`src/rtl/sakebi_xmii_rx.sv`:
```
// RMII/MII receive front end: strips preamble/SFD, packs bytes LSB-first, emits AXIS frames.
// Latency: a byte is written when the next byte completes or CRS_DV drops; TVALID follows one clock later.
// Backpressure: a frame FIFO absorbs TREADY stalls; FIFO overflow truncates the frame and appends a bad terminator.
module sakebi_xmii_rx #(
  parameter int RXD_W      = 2,    // 2 = RMII, 4 = MII
  parameter int FIFO_DEPTH = 16,   // power of two, >= 4
  parameter int MIN_FRAME  = 64,
  parameter int MAX_FRAME  = 1522
) (
  input  logic             i_axis_ACLK,
  input  logic             i_axis_ARESETn,
  input  logic             i_rmii_CRS_DV,
  input  logic [RXD_W-1:0] i_rmii_RXD,
  output logic             o_axis_TVALID,
  input  logic             i_axis_TREADY,
  output logic [7:0]       o_axis_TDATA,
  output logic             o_axis_TLAST,
  output logic             o_axis_TUSER,
  output logic [15:0]      o_err_count
);

  localparam int               AW       = $clog2(FIFO_DEPTH);
  localparam int               SPB      = 8 / RXD_W;
  localparam logic [1:0]       LAST_SYM = 2'(SPB - 1);
  localparam logic [RXD_W-1:0] PRE_SYM  = (RXD_W == 2) ? RXD_W'(1) : RXD_W'(5);
  localparam logic [RXD_W-1:0] SFD_SYM  = (RXD_W == 2) ? RXD_W'(3) : RXD_W'(13);
  localparam logic [10:0]      BYTE_MAX = 11'h7ff;
  localparam logic [10:0]      MIN_LEN  = 11'(MIN_FRAME);
  localparam logic [10:0]      OVER_LEN = 11'(MAX_FRAME + 1);
  localparam logic [AW:0]      FULL_OCC = (AW + 1)'(FIFO_DEPTH);

  typedef struct packed {
    logic       user;
    logic       last;
    logic [7:0] data;
  } beat_t;

  typedef enum logic [2:0] {
    WAIT_IDLE,
    IDLE,
    PREAMBLE,
    DATA,
    DROP,
    TERM
  } state_t;

  // ---------------------------------------------------------------------------
  // Frame FIFO: storage array plus a registered head stage. Occupancy counts
  // the head register too, so FIFO_DEPTH is the total number of beats held.
  // ---------------------------------------------------------------------------
  beat_t         mem [FIFO_DEPTH];
  beat_t         head;
  logic          head_vld;
  logic [AW-1:0] wr_ptr;
  logic [AW-1:0] rd_ptr;
  logic [AW:0]   occ;
  logic [AW:0]   mem_cnt;
  logic          rd_fire;
  logic          load;
  logic          can_write;
  logic          wr_req;
  logic          wr_vld;
  beat_t         wr_dat;

  assign rd_fire   = head_vld & i_axis_TREADY;
  // A beat leaving the head this cycle frees a slot, so a full FIFO can still take a write.
  assign can_write = (occ != FULL_OCC) | rd_fire;
  assign wr_vld    = wr_req & can_write;
  assign mem_cnt   = occ - {{AW{1'b0}}, head_vld};
  assign load      = (mem_cnt != '0) & (~head_vld | i_axis_TREADY);

  // Storage array write; contents are qualified by the pointers so no reset is needed
  always_ff @(posedge i_axis_ACLK) begin
    if (wr_vld) mem[wr_ptr] <= wr_dat;
  end

  // Pointers, occupancy and the registered first-word-fall-through head
  always_ff @(posedge i_axis_ACLK or negedge i_axis_ARESETn) begin
    if (!i_axis_ARESETn) begin
      wr_ptr   <= '0;
      rd_ptr   <= '0;
      occ      <= '0;
      head     <= '0;
      head_vld <= 1'b0;
    end else begin
      if (wr_vld) wr_ptr <= wr_ptr + 1'b1;
      if (load) begin
        head     <= mem[rd_ptr];
        head_vld <= 1'b1;
        rd_ptr   <= rd_ptr + 1'b1;
      end else if (rd_fire) begin
        head_vld <= 1'b0;
      end
      case ({wr_vld, rd_fire})
        2'b10:   occ <= occ + 1'b1;
        2'b01:   occ <= occ - 1'b1;
        default: occ <= occ;
      endcase
    end
  end

  assign o_axis_TVALID = head_vld;
  assign o_axis_TDATA  = head.data;
  assign o_axis_TLAST  = head.last;
  assign o_axis_TUSER  = head.user;

  // ---------------------------------------------------------------------------
  // Receive framer
  // ---------------------------------------------------------------------------
  state_t      state;
  logic        pre_seen;    // at least one preamble symbol seen
  logic        in_data;     // frame reached DATA, so a drop owes a terminator
  logic        err_sticky;
  logic [1:0]  sym_cnt;
  logic [7:0]  byte_reg;
  logic [7:0]  byte_nxt;
  logic [7:0]  hold;
  logic        hold_vld;
  logic [10:0] byte_cnt;
  logic [10:0] byte_cnt_inc;
  logic        byte_done;
  logic        over_len;
  logic        eof_bad;

  assign byte_done    = (state == DATA) & i_rmii_CRS_DV & (sym_cnt == LAST_SYM);
  assign byte_cnt_inc = (byte_cnt == BYTE_MAX) ? byte_cnt : byte_cnt + 11'd1;
  assign over_len     = byte_done & (byte_cnt_inc == OVER_LEN);
  assign eof_bad      = (sym_cnt != 2'd0) | (byte_cnt < MIN_LEN) | err_sticky;

  // Byte assembly: the current symbol lands in its LSB-first slot
  always_comb begin
    byte_nxt = byte_reg;
    byte_nxt[int'(sym_cnt) * RXD_W +: RXD_W] = i_rmii_RXD;
  end

  // FIFO write request: held byte on next byte / end of frame, or a terminator
  always_comb begin
    wr_req = 1'b0;
    wr_dat = '0;
    case (state)
      DATA: begin
        if (!i_rmii_CRS_DV) begin
          wr_req      = 1'b1;
          wr_dat.last = 1'b1;
          // An empty frame still produces a single bad beat so downstream sees the event.
          wr_dat.user = hold_vld ? eof_bad : 1'b1;
          wr_dat.data = hold_vld ? hold : 8'h00;
        end else if (byte_done && hold_vld) begin
          wr_req      = 1'b1;
          wr_dat.data = hold;
        end
      end
      TERM: begin
        wr_req      = 1'b1;
        wr_dat.user = 1'b1;
        wr_dat.last = 1'b1;
      end
      default: ;
    endcase
  end

  // Receive state machine with its datapath registers
  always_ff @(posedge i_axis_ACLK or negedge i_axis_ARESETn) begin
    if (!i_axis_ARESETn) begin
      state      <= WAIT_IDLE;
      pre_seen   <= 1'b0;
      in_data    <= 1'b0;
      err_sticky <= 1'b0;
      sym_cnt    <= 2'd0;
      byte_reg   <= 8'h00;
      hold       <= 8'h00;
      hold_vld   <= 1'b0;
      byte_cnt   <= 11'd0;
    end else begin
      case (state)
        // Never join a frame midway: wait for carrier to go away first.
        WAIT_IDLE: begin
          if (!i_rmii_CRS_DV) state <= IDLE;
        end
        IDLE: begin
          in_data <= 1'b0;
          if (i_rmii_CRS_DV) begin
            state    <= PREAMBLE;
            pre_seen <= (i_rmii_RXD == PRE_SYM);
          end
        end
        PREAMBLE: begin
          if (!i_rmii_CRS_DV) begin
            state <= DROP;
          end else if (i_rmii_RXD == SFD_SYM && pre_seen) begin
            state      <= DATA;
            in_data    <= 1'b1;
            err_sticky <= 1'b0;
            sym_cnt    <= 2'd0;
            byte_reg   <= 8'h00;
            hold_vld   <= 1'b0;
            byte_cnt   <= 11'd0;
          end else if (i_rmii_RXD == PRE_SYM) begin
            pre_seen <= 1'b1;
          end else begin
            state <= DROP;
          end
        end
        DATA: begin
          if (!i_rmii_CRS_DV) begin
            if (can_write) begin
              state <= IDLE;
            end else begin
              err_sticky <= 1'b1;
              state      <= DROP;
            end
          end else begin
            byte_reg <= byte_nxt;
            sym_cnt  <= byte_done ? 2'd0 : sym_cnt + 2'd1;
            if (byte_done) begin
              byte_cnt <= byte_cnt_inc;
              hold     <= byte_nxt;
              hold_vld <= 1'b1;
              if ((hold_vld && !can_write) || over_len) begin
                err_sticky <= 1'b1;
                state      <= DROP;
              end
            end
          end
        end
        DROP: begin
          if (!i_rmii_CRS_DV) state <= in_data ? TERM : IDLE;
        end
        // A frame starting while the terminator waits is skipped via WAIT_IDLE.
        TERM: begin
          if (can_write) begin
            in_data <= 1'b0;
            state   <= i_rmii_CRS_DV ? WAIT_IDLE : IDLE;
          end
        end
        default: state <= WAIT_IDLE;
      endcase
    end
  end

  // Saturating count of bad frames actually written to the FIFO
  always_ff @(posedge i_axis_ACLK or negedge i_axis_ARESETn) begin
    if (!i_axis_ARESETn) begin
      o_err_count <= 16'd0;
    end else if (wr_vld && wr_dat.last && wr_dat.user && o_err_count != 16'hffff) begin
      o_err_count <= o_err_count + 16'd1;
    end
  end

endmodule

```
`config.mk`:
```
export PLATFORM = asap7
export DESIGN_NAME = sakebi_xmii_rx
export DESIGN_NICKNAME = d
export VERILOG_FILES = /design/src/rtl/sakebi_xmii_rx.sv
export SDC_FILE = /design/constraint.sdc
export NUM_CORES = 1
export LEC_CHECK = 0
export CORE_AREA = 2.5 2.5 18.5 18.7
export CORNER = BC
export CTS_CLUSTER_SIZE = 28
export DETAILED_ROUTE_END_ITERATION = 8
export DIE_AREA = 0 0 21 21.2
export DONT_BUFFER_PORTS = 1
export PLACE_DENSITY_LB_ADDON = 0.2
export SYNTH_ARGS = -nofsm -noshare
export SYNTH_HDL_FRONTEND = slang
export SYNTH_SLANG_ARGS = --single-unit
export TNS_END_PERCENT = 30
```
`constraint.sdc`:
```
# times in ps, capacitances in fF
create_clock -name i_axis_ACLK -period 540 [get_ports i_axis_ACLK]
set_input_delay 162 -clock i_axis_ACLK [delete_from_list [all_inputs] [get_ports i_axis_ACLK]]
set_output_delay 162 -clock i_axis_ACLK [all_outputs]
set_load 3 [all_outputs]
```
==> flow_metrics.tcl, run 1 <==
set metrics [dict create \
    status "completed" \
    place_congestion 0.533 \
    start_kind "input port" \
    async_reset_ff_share_pct 31.6 \
    ir_drop_mv 17.8 \
    grt_use_total_pct 8.32 \
    rows 59 \
    drive_above_1_share_pct 28.5 \
    leakagePower_nw 103 \
    worstPathMaxFanout 22 \
    syn-cell-area_um2 171 \
    layout_common_cells "253 x NAND2x1, 182 x OA21x2, 160 x DFFHQNx1" \
    fillCellCount 1330 \
    synth_seq_cells 234 \
    power_density_mw_per_mm2 19200 \
    clock-sinks 234 \
    cts_tree "done" \
    core_region_area_um2 254 \
    die_y_um 21.2 \
    layout_min_cycle_time_ps 362 \
    finalWirelength_um 3140 \
    slew_violations 0 \
    syn_to_final_growth_pct 3.60 \
    dr.first_iter.drc_count 397 \
    ys.flop_type "DFFHQNx1" \
    postCtsHoldBufs 0 \
    finalPower_mw 3.40 \
    fin_setup_tns_ps 0 \
    grt_pass1_wl_um 5030 \
    ys_top_cells_by_area "DFFHQNx1 27%, DFFASRHQNx1 16%, NAND2x1 13%" \
    timing.fmax_mhz 2760 \
    grt_pass1_vias 9953 \
    portBuffers 0 \
    post-place-ws_ps 109 \
    place_inst 1390 \
    path_clk_slew_ps 12 \
    synth.distinct_cells 34 \
    largest_reg_flops 160 \
    initial_core_util_pct 67.3 \
    hold_viol_final 0 \
    setup_viol 0 \
    arrival_ps 424 \
    min_path_type "register to register" \
    synth_area_per_cell_um2 0.133 \
    ios 33 \
    ant_nets 0 \
    cts_root_buf "BUFx4" \
    synth_warnings 1 \
    first_pass_iters 4 \
    cts_inserted_buffers 27 \
    wire_per_inst_um 2.18 \
    finalCritPeriodShare_pct 67.1 \
    viasPerCell 7.76 \
    syn_inst 1282 \
    critical_path_required_ps 602 \
    grt_max_degree 109 \
    worst_slew_pin_slew_ps 216 \
    path_class "input port to register" \
    die_w_um 21 \
    largest_register "mem" \
    cp-end-kind "register" \
    cts_resized 0 \
    cts_setup_buffers 0 \
    drc 0 \
    final_common_cell "NAND2x1" \
    insertion_delay_ps 74 \
    grt_overflow 0 \
    post_dp_cell_area_um2 171 \
    fin_cells 1439 \
    insertedDiodeCount 0 \
    wl_m4_um 347 \
    cts_max_level 1 \
    ys_seq_area_share_pct 43.7 \
    rsz0062_at_grt "no" \
    drv_cap 0 \
    largestRegisters "mem x160, o_err_count x16, byte_cnt x11" \
    synth_top_area_cell "DFFHQNx1" \
    design_area_um2 177 \
    clock_path_buffers 3 \
    m2Wirelength_um 1210 \
    dp_hpwl_um 2060 \
    dieArea_um2 445 \
    clock-skew-final_ps 5.83 \
    vias 11173 \
    slew_headroom_pct 32.7 \
    layout_setup_ws_ps 178 \
    wl_m3_um 1540 \
    fin_nets 1308 \
    synth.top_cell.area_share_pct 27.3 \
]
synth_stat cells, types with 15 or more instances:
library cell / n
NAND2x1: 253
OA21x2: 182
DFFHQNx1: 160
INVx1: 110
DFFASRHQNx1: 74
AO21x1: 67
BUFx2: 65
OA211x2: 51
OR3x1: 47
AND2x2: 43
NOR2x1: 34
OR4x1: 25
AND3x1: 22
AOI21x1: 22
XNOR2x2: 20
OR2x2: 15
worst paths after layout:
kind                       slack [ps]               to            start  cells after the start
setup reg to reg                  180       mem[15][8]         state[2]                      7
setup / recovery                  178       mem[15][8]    i_rmii_CRS_DV                      7
hold reg to reg                    39  o_axis_TDATA[2]  o_axis_TDATA[2]                      1
hold / removal                     39  o_axis_TDATA[2]  o_axis_TDATA[2]                      1
min in group asynchronous          80  o_axis_TDATA[5]   i_axis_ARESETn                      0
max in group asynchronous         425      byte_cnt[5]   i_axis_ARESETn                      0
power by group:
| part | internal [mW] | switching (mW) |
|---|---|---|
| Clock | 0.274 | 0.227 |
| Combinational | 0.811 | 0.670 |
| Sequential | 1.14 | 0.277 |
metrics by stage:
step	utilization (%)	hold slack (ps)
6_report	69.8	38.6
5_1_grt	69.8	40.2
4_1_cts	69.8	38.8
3_5_place_dp	67.3	38.6
3_3_place_gp	67.3	38.4
2_1_floorplan	-	36.4
logic make-up after synthesis:
group           Yosys count  synth area share (%)
simple gates            460                  24.1
compound gates          366                  22.8
flops                   234                  43.7
buf+inv                 198                  7.14
xor+xnor                 22                  2.06
fa+ha+maj                 1                 0.119
other cells               1                0.0256
critical path, cell delays in order:
cell and delay, ps:
INVx1 13, OR4x1 28, BUFx3 25, OA211x2 48, OR5x1 85, NAND2x1 24
OA21x2 19
metal layers:
| metal | track usage, % | share of wire [%] |
|---|---|---|
| M2 | 20.4 | 38 |
| M7 | 0 | 0 |
| M4 | 1.90 | 11 |
| M6 | 0 | 0 |
| M5 | 1.18 | 1.5 |
| M3 | 16.9 | 49 |
final cells by class:
cell class | count | area (µm²) | area share [%]
multi-input cells | 849 | 84.0 | 47.4
flip-flops and latches | 234 | 74.7 | 42.2
clock buffers | 47 | 6.20 | 3.50
inverters | 110 | 4.83 | 2.73
well taps | 118 | 3.44 | 1.94
tie cells | 74 | 3.24 | 1.83
repair buffers | 5 | 0.554 | 0.313
clock inverters | 2 | 0.146 | 0.0823
(Power assumes the default switching activity.)
==> inputs of run 2 (changes only) <==
Settings changed: CORE_AREA 2.5 2.5 18.5 18.7 to 2.5 2.5 19 19.2, DIE_AREA 0 0 21 21.2 to 0 0 21.5 21.7.
Clock period 540 ps to 360 ps, I/O delays scaled along.
==> run 2 against run 1 <==
Compared with the run above:
- worst setup slack got worse by 120 ps
- clock-buffer cell count fell by 2
- via count did not move
- non-clock buffer count rose by 25
- design area rose by 2.0%
- core utilization fell by 3.0 points
- worst hold slack got worse by 17 ps
- critical path type is now register to register
- critical endpoint is now occ[3]
- largest cell class unchanged
==> flow_metrics.tcl, run 2 (same netlist as run 1, synthesis figures left out) <==
set metrics [dict create \
    insertion_delay_ps 73 \
    hold_ws_ps 21.6 \
    drv_cap 0 \
    post_dp_cell_area_um2 173 \
    largestRegisters "mem x160, o_err_count x16, byte_cnt x11" \
    cts_root_buf "BUFx4" \
    dp_hpwl_um 2130 \
    viasPerCell 7.61 \
    rsz0062_at_grt "no" \
    fin_cells 1469 \
    switchingPower_mw 1.79 \
    drc 0 \
    critical_path_required_ps 417 \
    combPwrFrac_pct 42.8 \
    cp-end-kind "register" \
    worstPathMaxFanout 14 \
    die_w_um 21.5 \
    first_pass_iters 4 \
    leakagePower_nw 108 \
    clock_path_buffers 3 \
    fin_nets 1333 \
    finalWirelength_um 3160 \
    timing.fmax_mhz 3310 \
    multi_input_area_um2 84.0 \
    arrival_ps 359 \
    cts_setup_buffers 0 \
    slew_headroom_pct 47.7 \
    postCtsHoldBufs 0 \
    fillCellCount 1429 \
    p_int_mw 3.45 \
    path_clk_slew_ps 13 \
    layout_common_cells "253 x NAND2x1, 182 x OA21x2, 160 x DFFHQNx1" \
    r2r-start "state[0]" \
    design_area_um2 181 \
    dr.first_iter.drc_count 262 \
    slew_violations 0 \
    ios 33 \
    grt_pass1_wl_um 4990 \
    syn_to_final_growth_pct 5.71 \
    place_inst 1419 \
    grt_pass1_vias 10012 \
    worst_slew_pin_slew_ps 167 \
    path_class "register to register" \
    cts_max_level 1 \
    status "completed" \
    final_common_cell "NAND2x1" \
    layout_setup_ws_ps 57.5 \
    dieArea_um2 467 \
    layout_min_cycle_time_ps 303 \
    clockPowerShare_pct 17.0 \
    post-place-ws_ps 42.3 \
    ir_drop_mv 14.2 \
    grt_overflow 0 \
    start_kind "register" \
    core_region_area_um2 270 \
    setup_viol 0 \
    power.share.sequential_pct 40.3 \
    die_y_um 21.7 \
    finalPower_mw 5.24 \
    fin_setup_tns_ps 0 \
    critical_path.startpoint "state[0]" \
    ant_nets 0 \
    cts_inserted_buffers 27 \
    initial_core_util_pct 63.2 \
    finalCritPeriodShare_pct 84.0 \
    vias 11173 \
    rows 61 \
    regArea_um2 74.7 \
    grt_max_degree 75 \
    wire_per_inst_um 2.15 \
    clock-sinks 234 \
    place_congestion 0.534 \
    largest_register "mem" \
    min_path_type "input port to asynchronous set/reset pin" \
    switching_share_pct 34.1 \
    fin_util_pct 66.8 \
    portBuffers 0 \
    cts_resized 0 \
    largest_reg_flops 160 \
    clock-skew-final_ps 5.56 \
    grt_use_total_pct 7.86 \
    cts_tree "done" \
    insertedDiodeCount 0 \
    hold_viol_final 0 \
    drive_above_1_share_pct 29.8 \
    power_density_mw_per_mm2 29000 \
]
## run 2: cell type report
class	instances	share of cell area, %
well taps	122	1.97
repair buffers	30	1.48
flip-flops and latches	234	41.4
clock buffers	45	4.05
inverters	110	2.67
tie cells	74	1.79
multi-input cells	849	46.5
clock inverters	5	0.210
## run 2: critical path, cell delays in order (launching register included)
cell,delay (ps)
DFFASRHQNx1,56
BUFx3,28
INVx1,28
AND5x1,64
AO221x1,34
AO32x1,32
OA21x2,20
XNOR2x2,20
## run 2: per-layer routing
layer  track usage, %  wire (µm)  share of wire [%]
M2               19.1       1240                 39
M3               16.1       1560                 49
M4               1.87        309                9.8
M5               1.10         49                1.6
M6                  0          0                  0
M7                  0          0                  0
## run 2: final timing paths
path | slack [ps] | cells past startpoint | endpoint
max in group asynchronous | 290 | 0 | o_err_count[2]
worst max register to register | 57 | 7 | occ[3]
min in group i_axis_ACLK | 29 | 1 | o_axis_TVALID
worst min register to register | 39 | 1 | o_axis_TDATA[7]
worst min-delay path | 22 | 0 | o_axis_TDATA[5]
worst max-delay path | 57 | 7 | occ[3]
## run 2: power groups by stage
stage	clock, mW	combinational [mW]	sequential [mW]
after floorplan	0	2.10	2.06
after global placement	0	2.21	2.13
after detailed placement	0	2.23	2.14
after CTS	0.895	2.24	2.11
after global routing	0.929	2.34	2.14
final	0.889	2.24	2.11
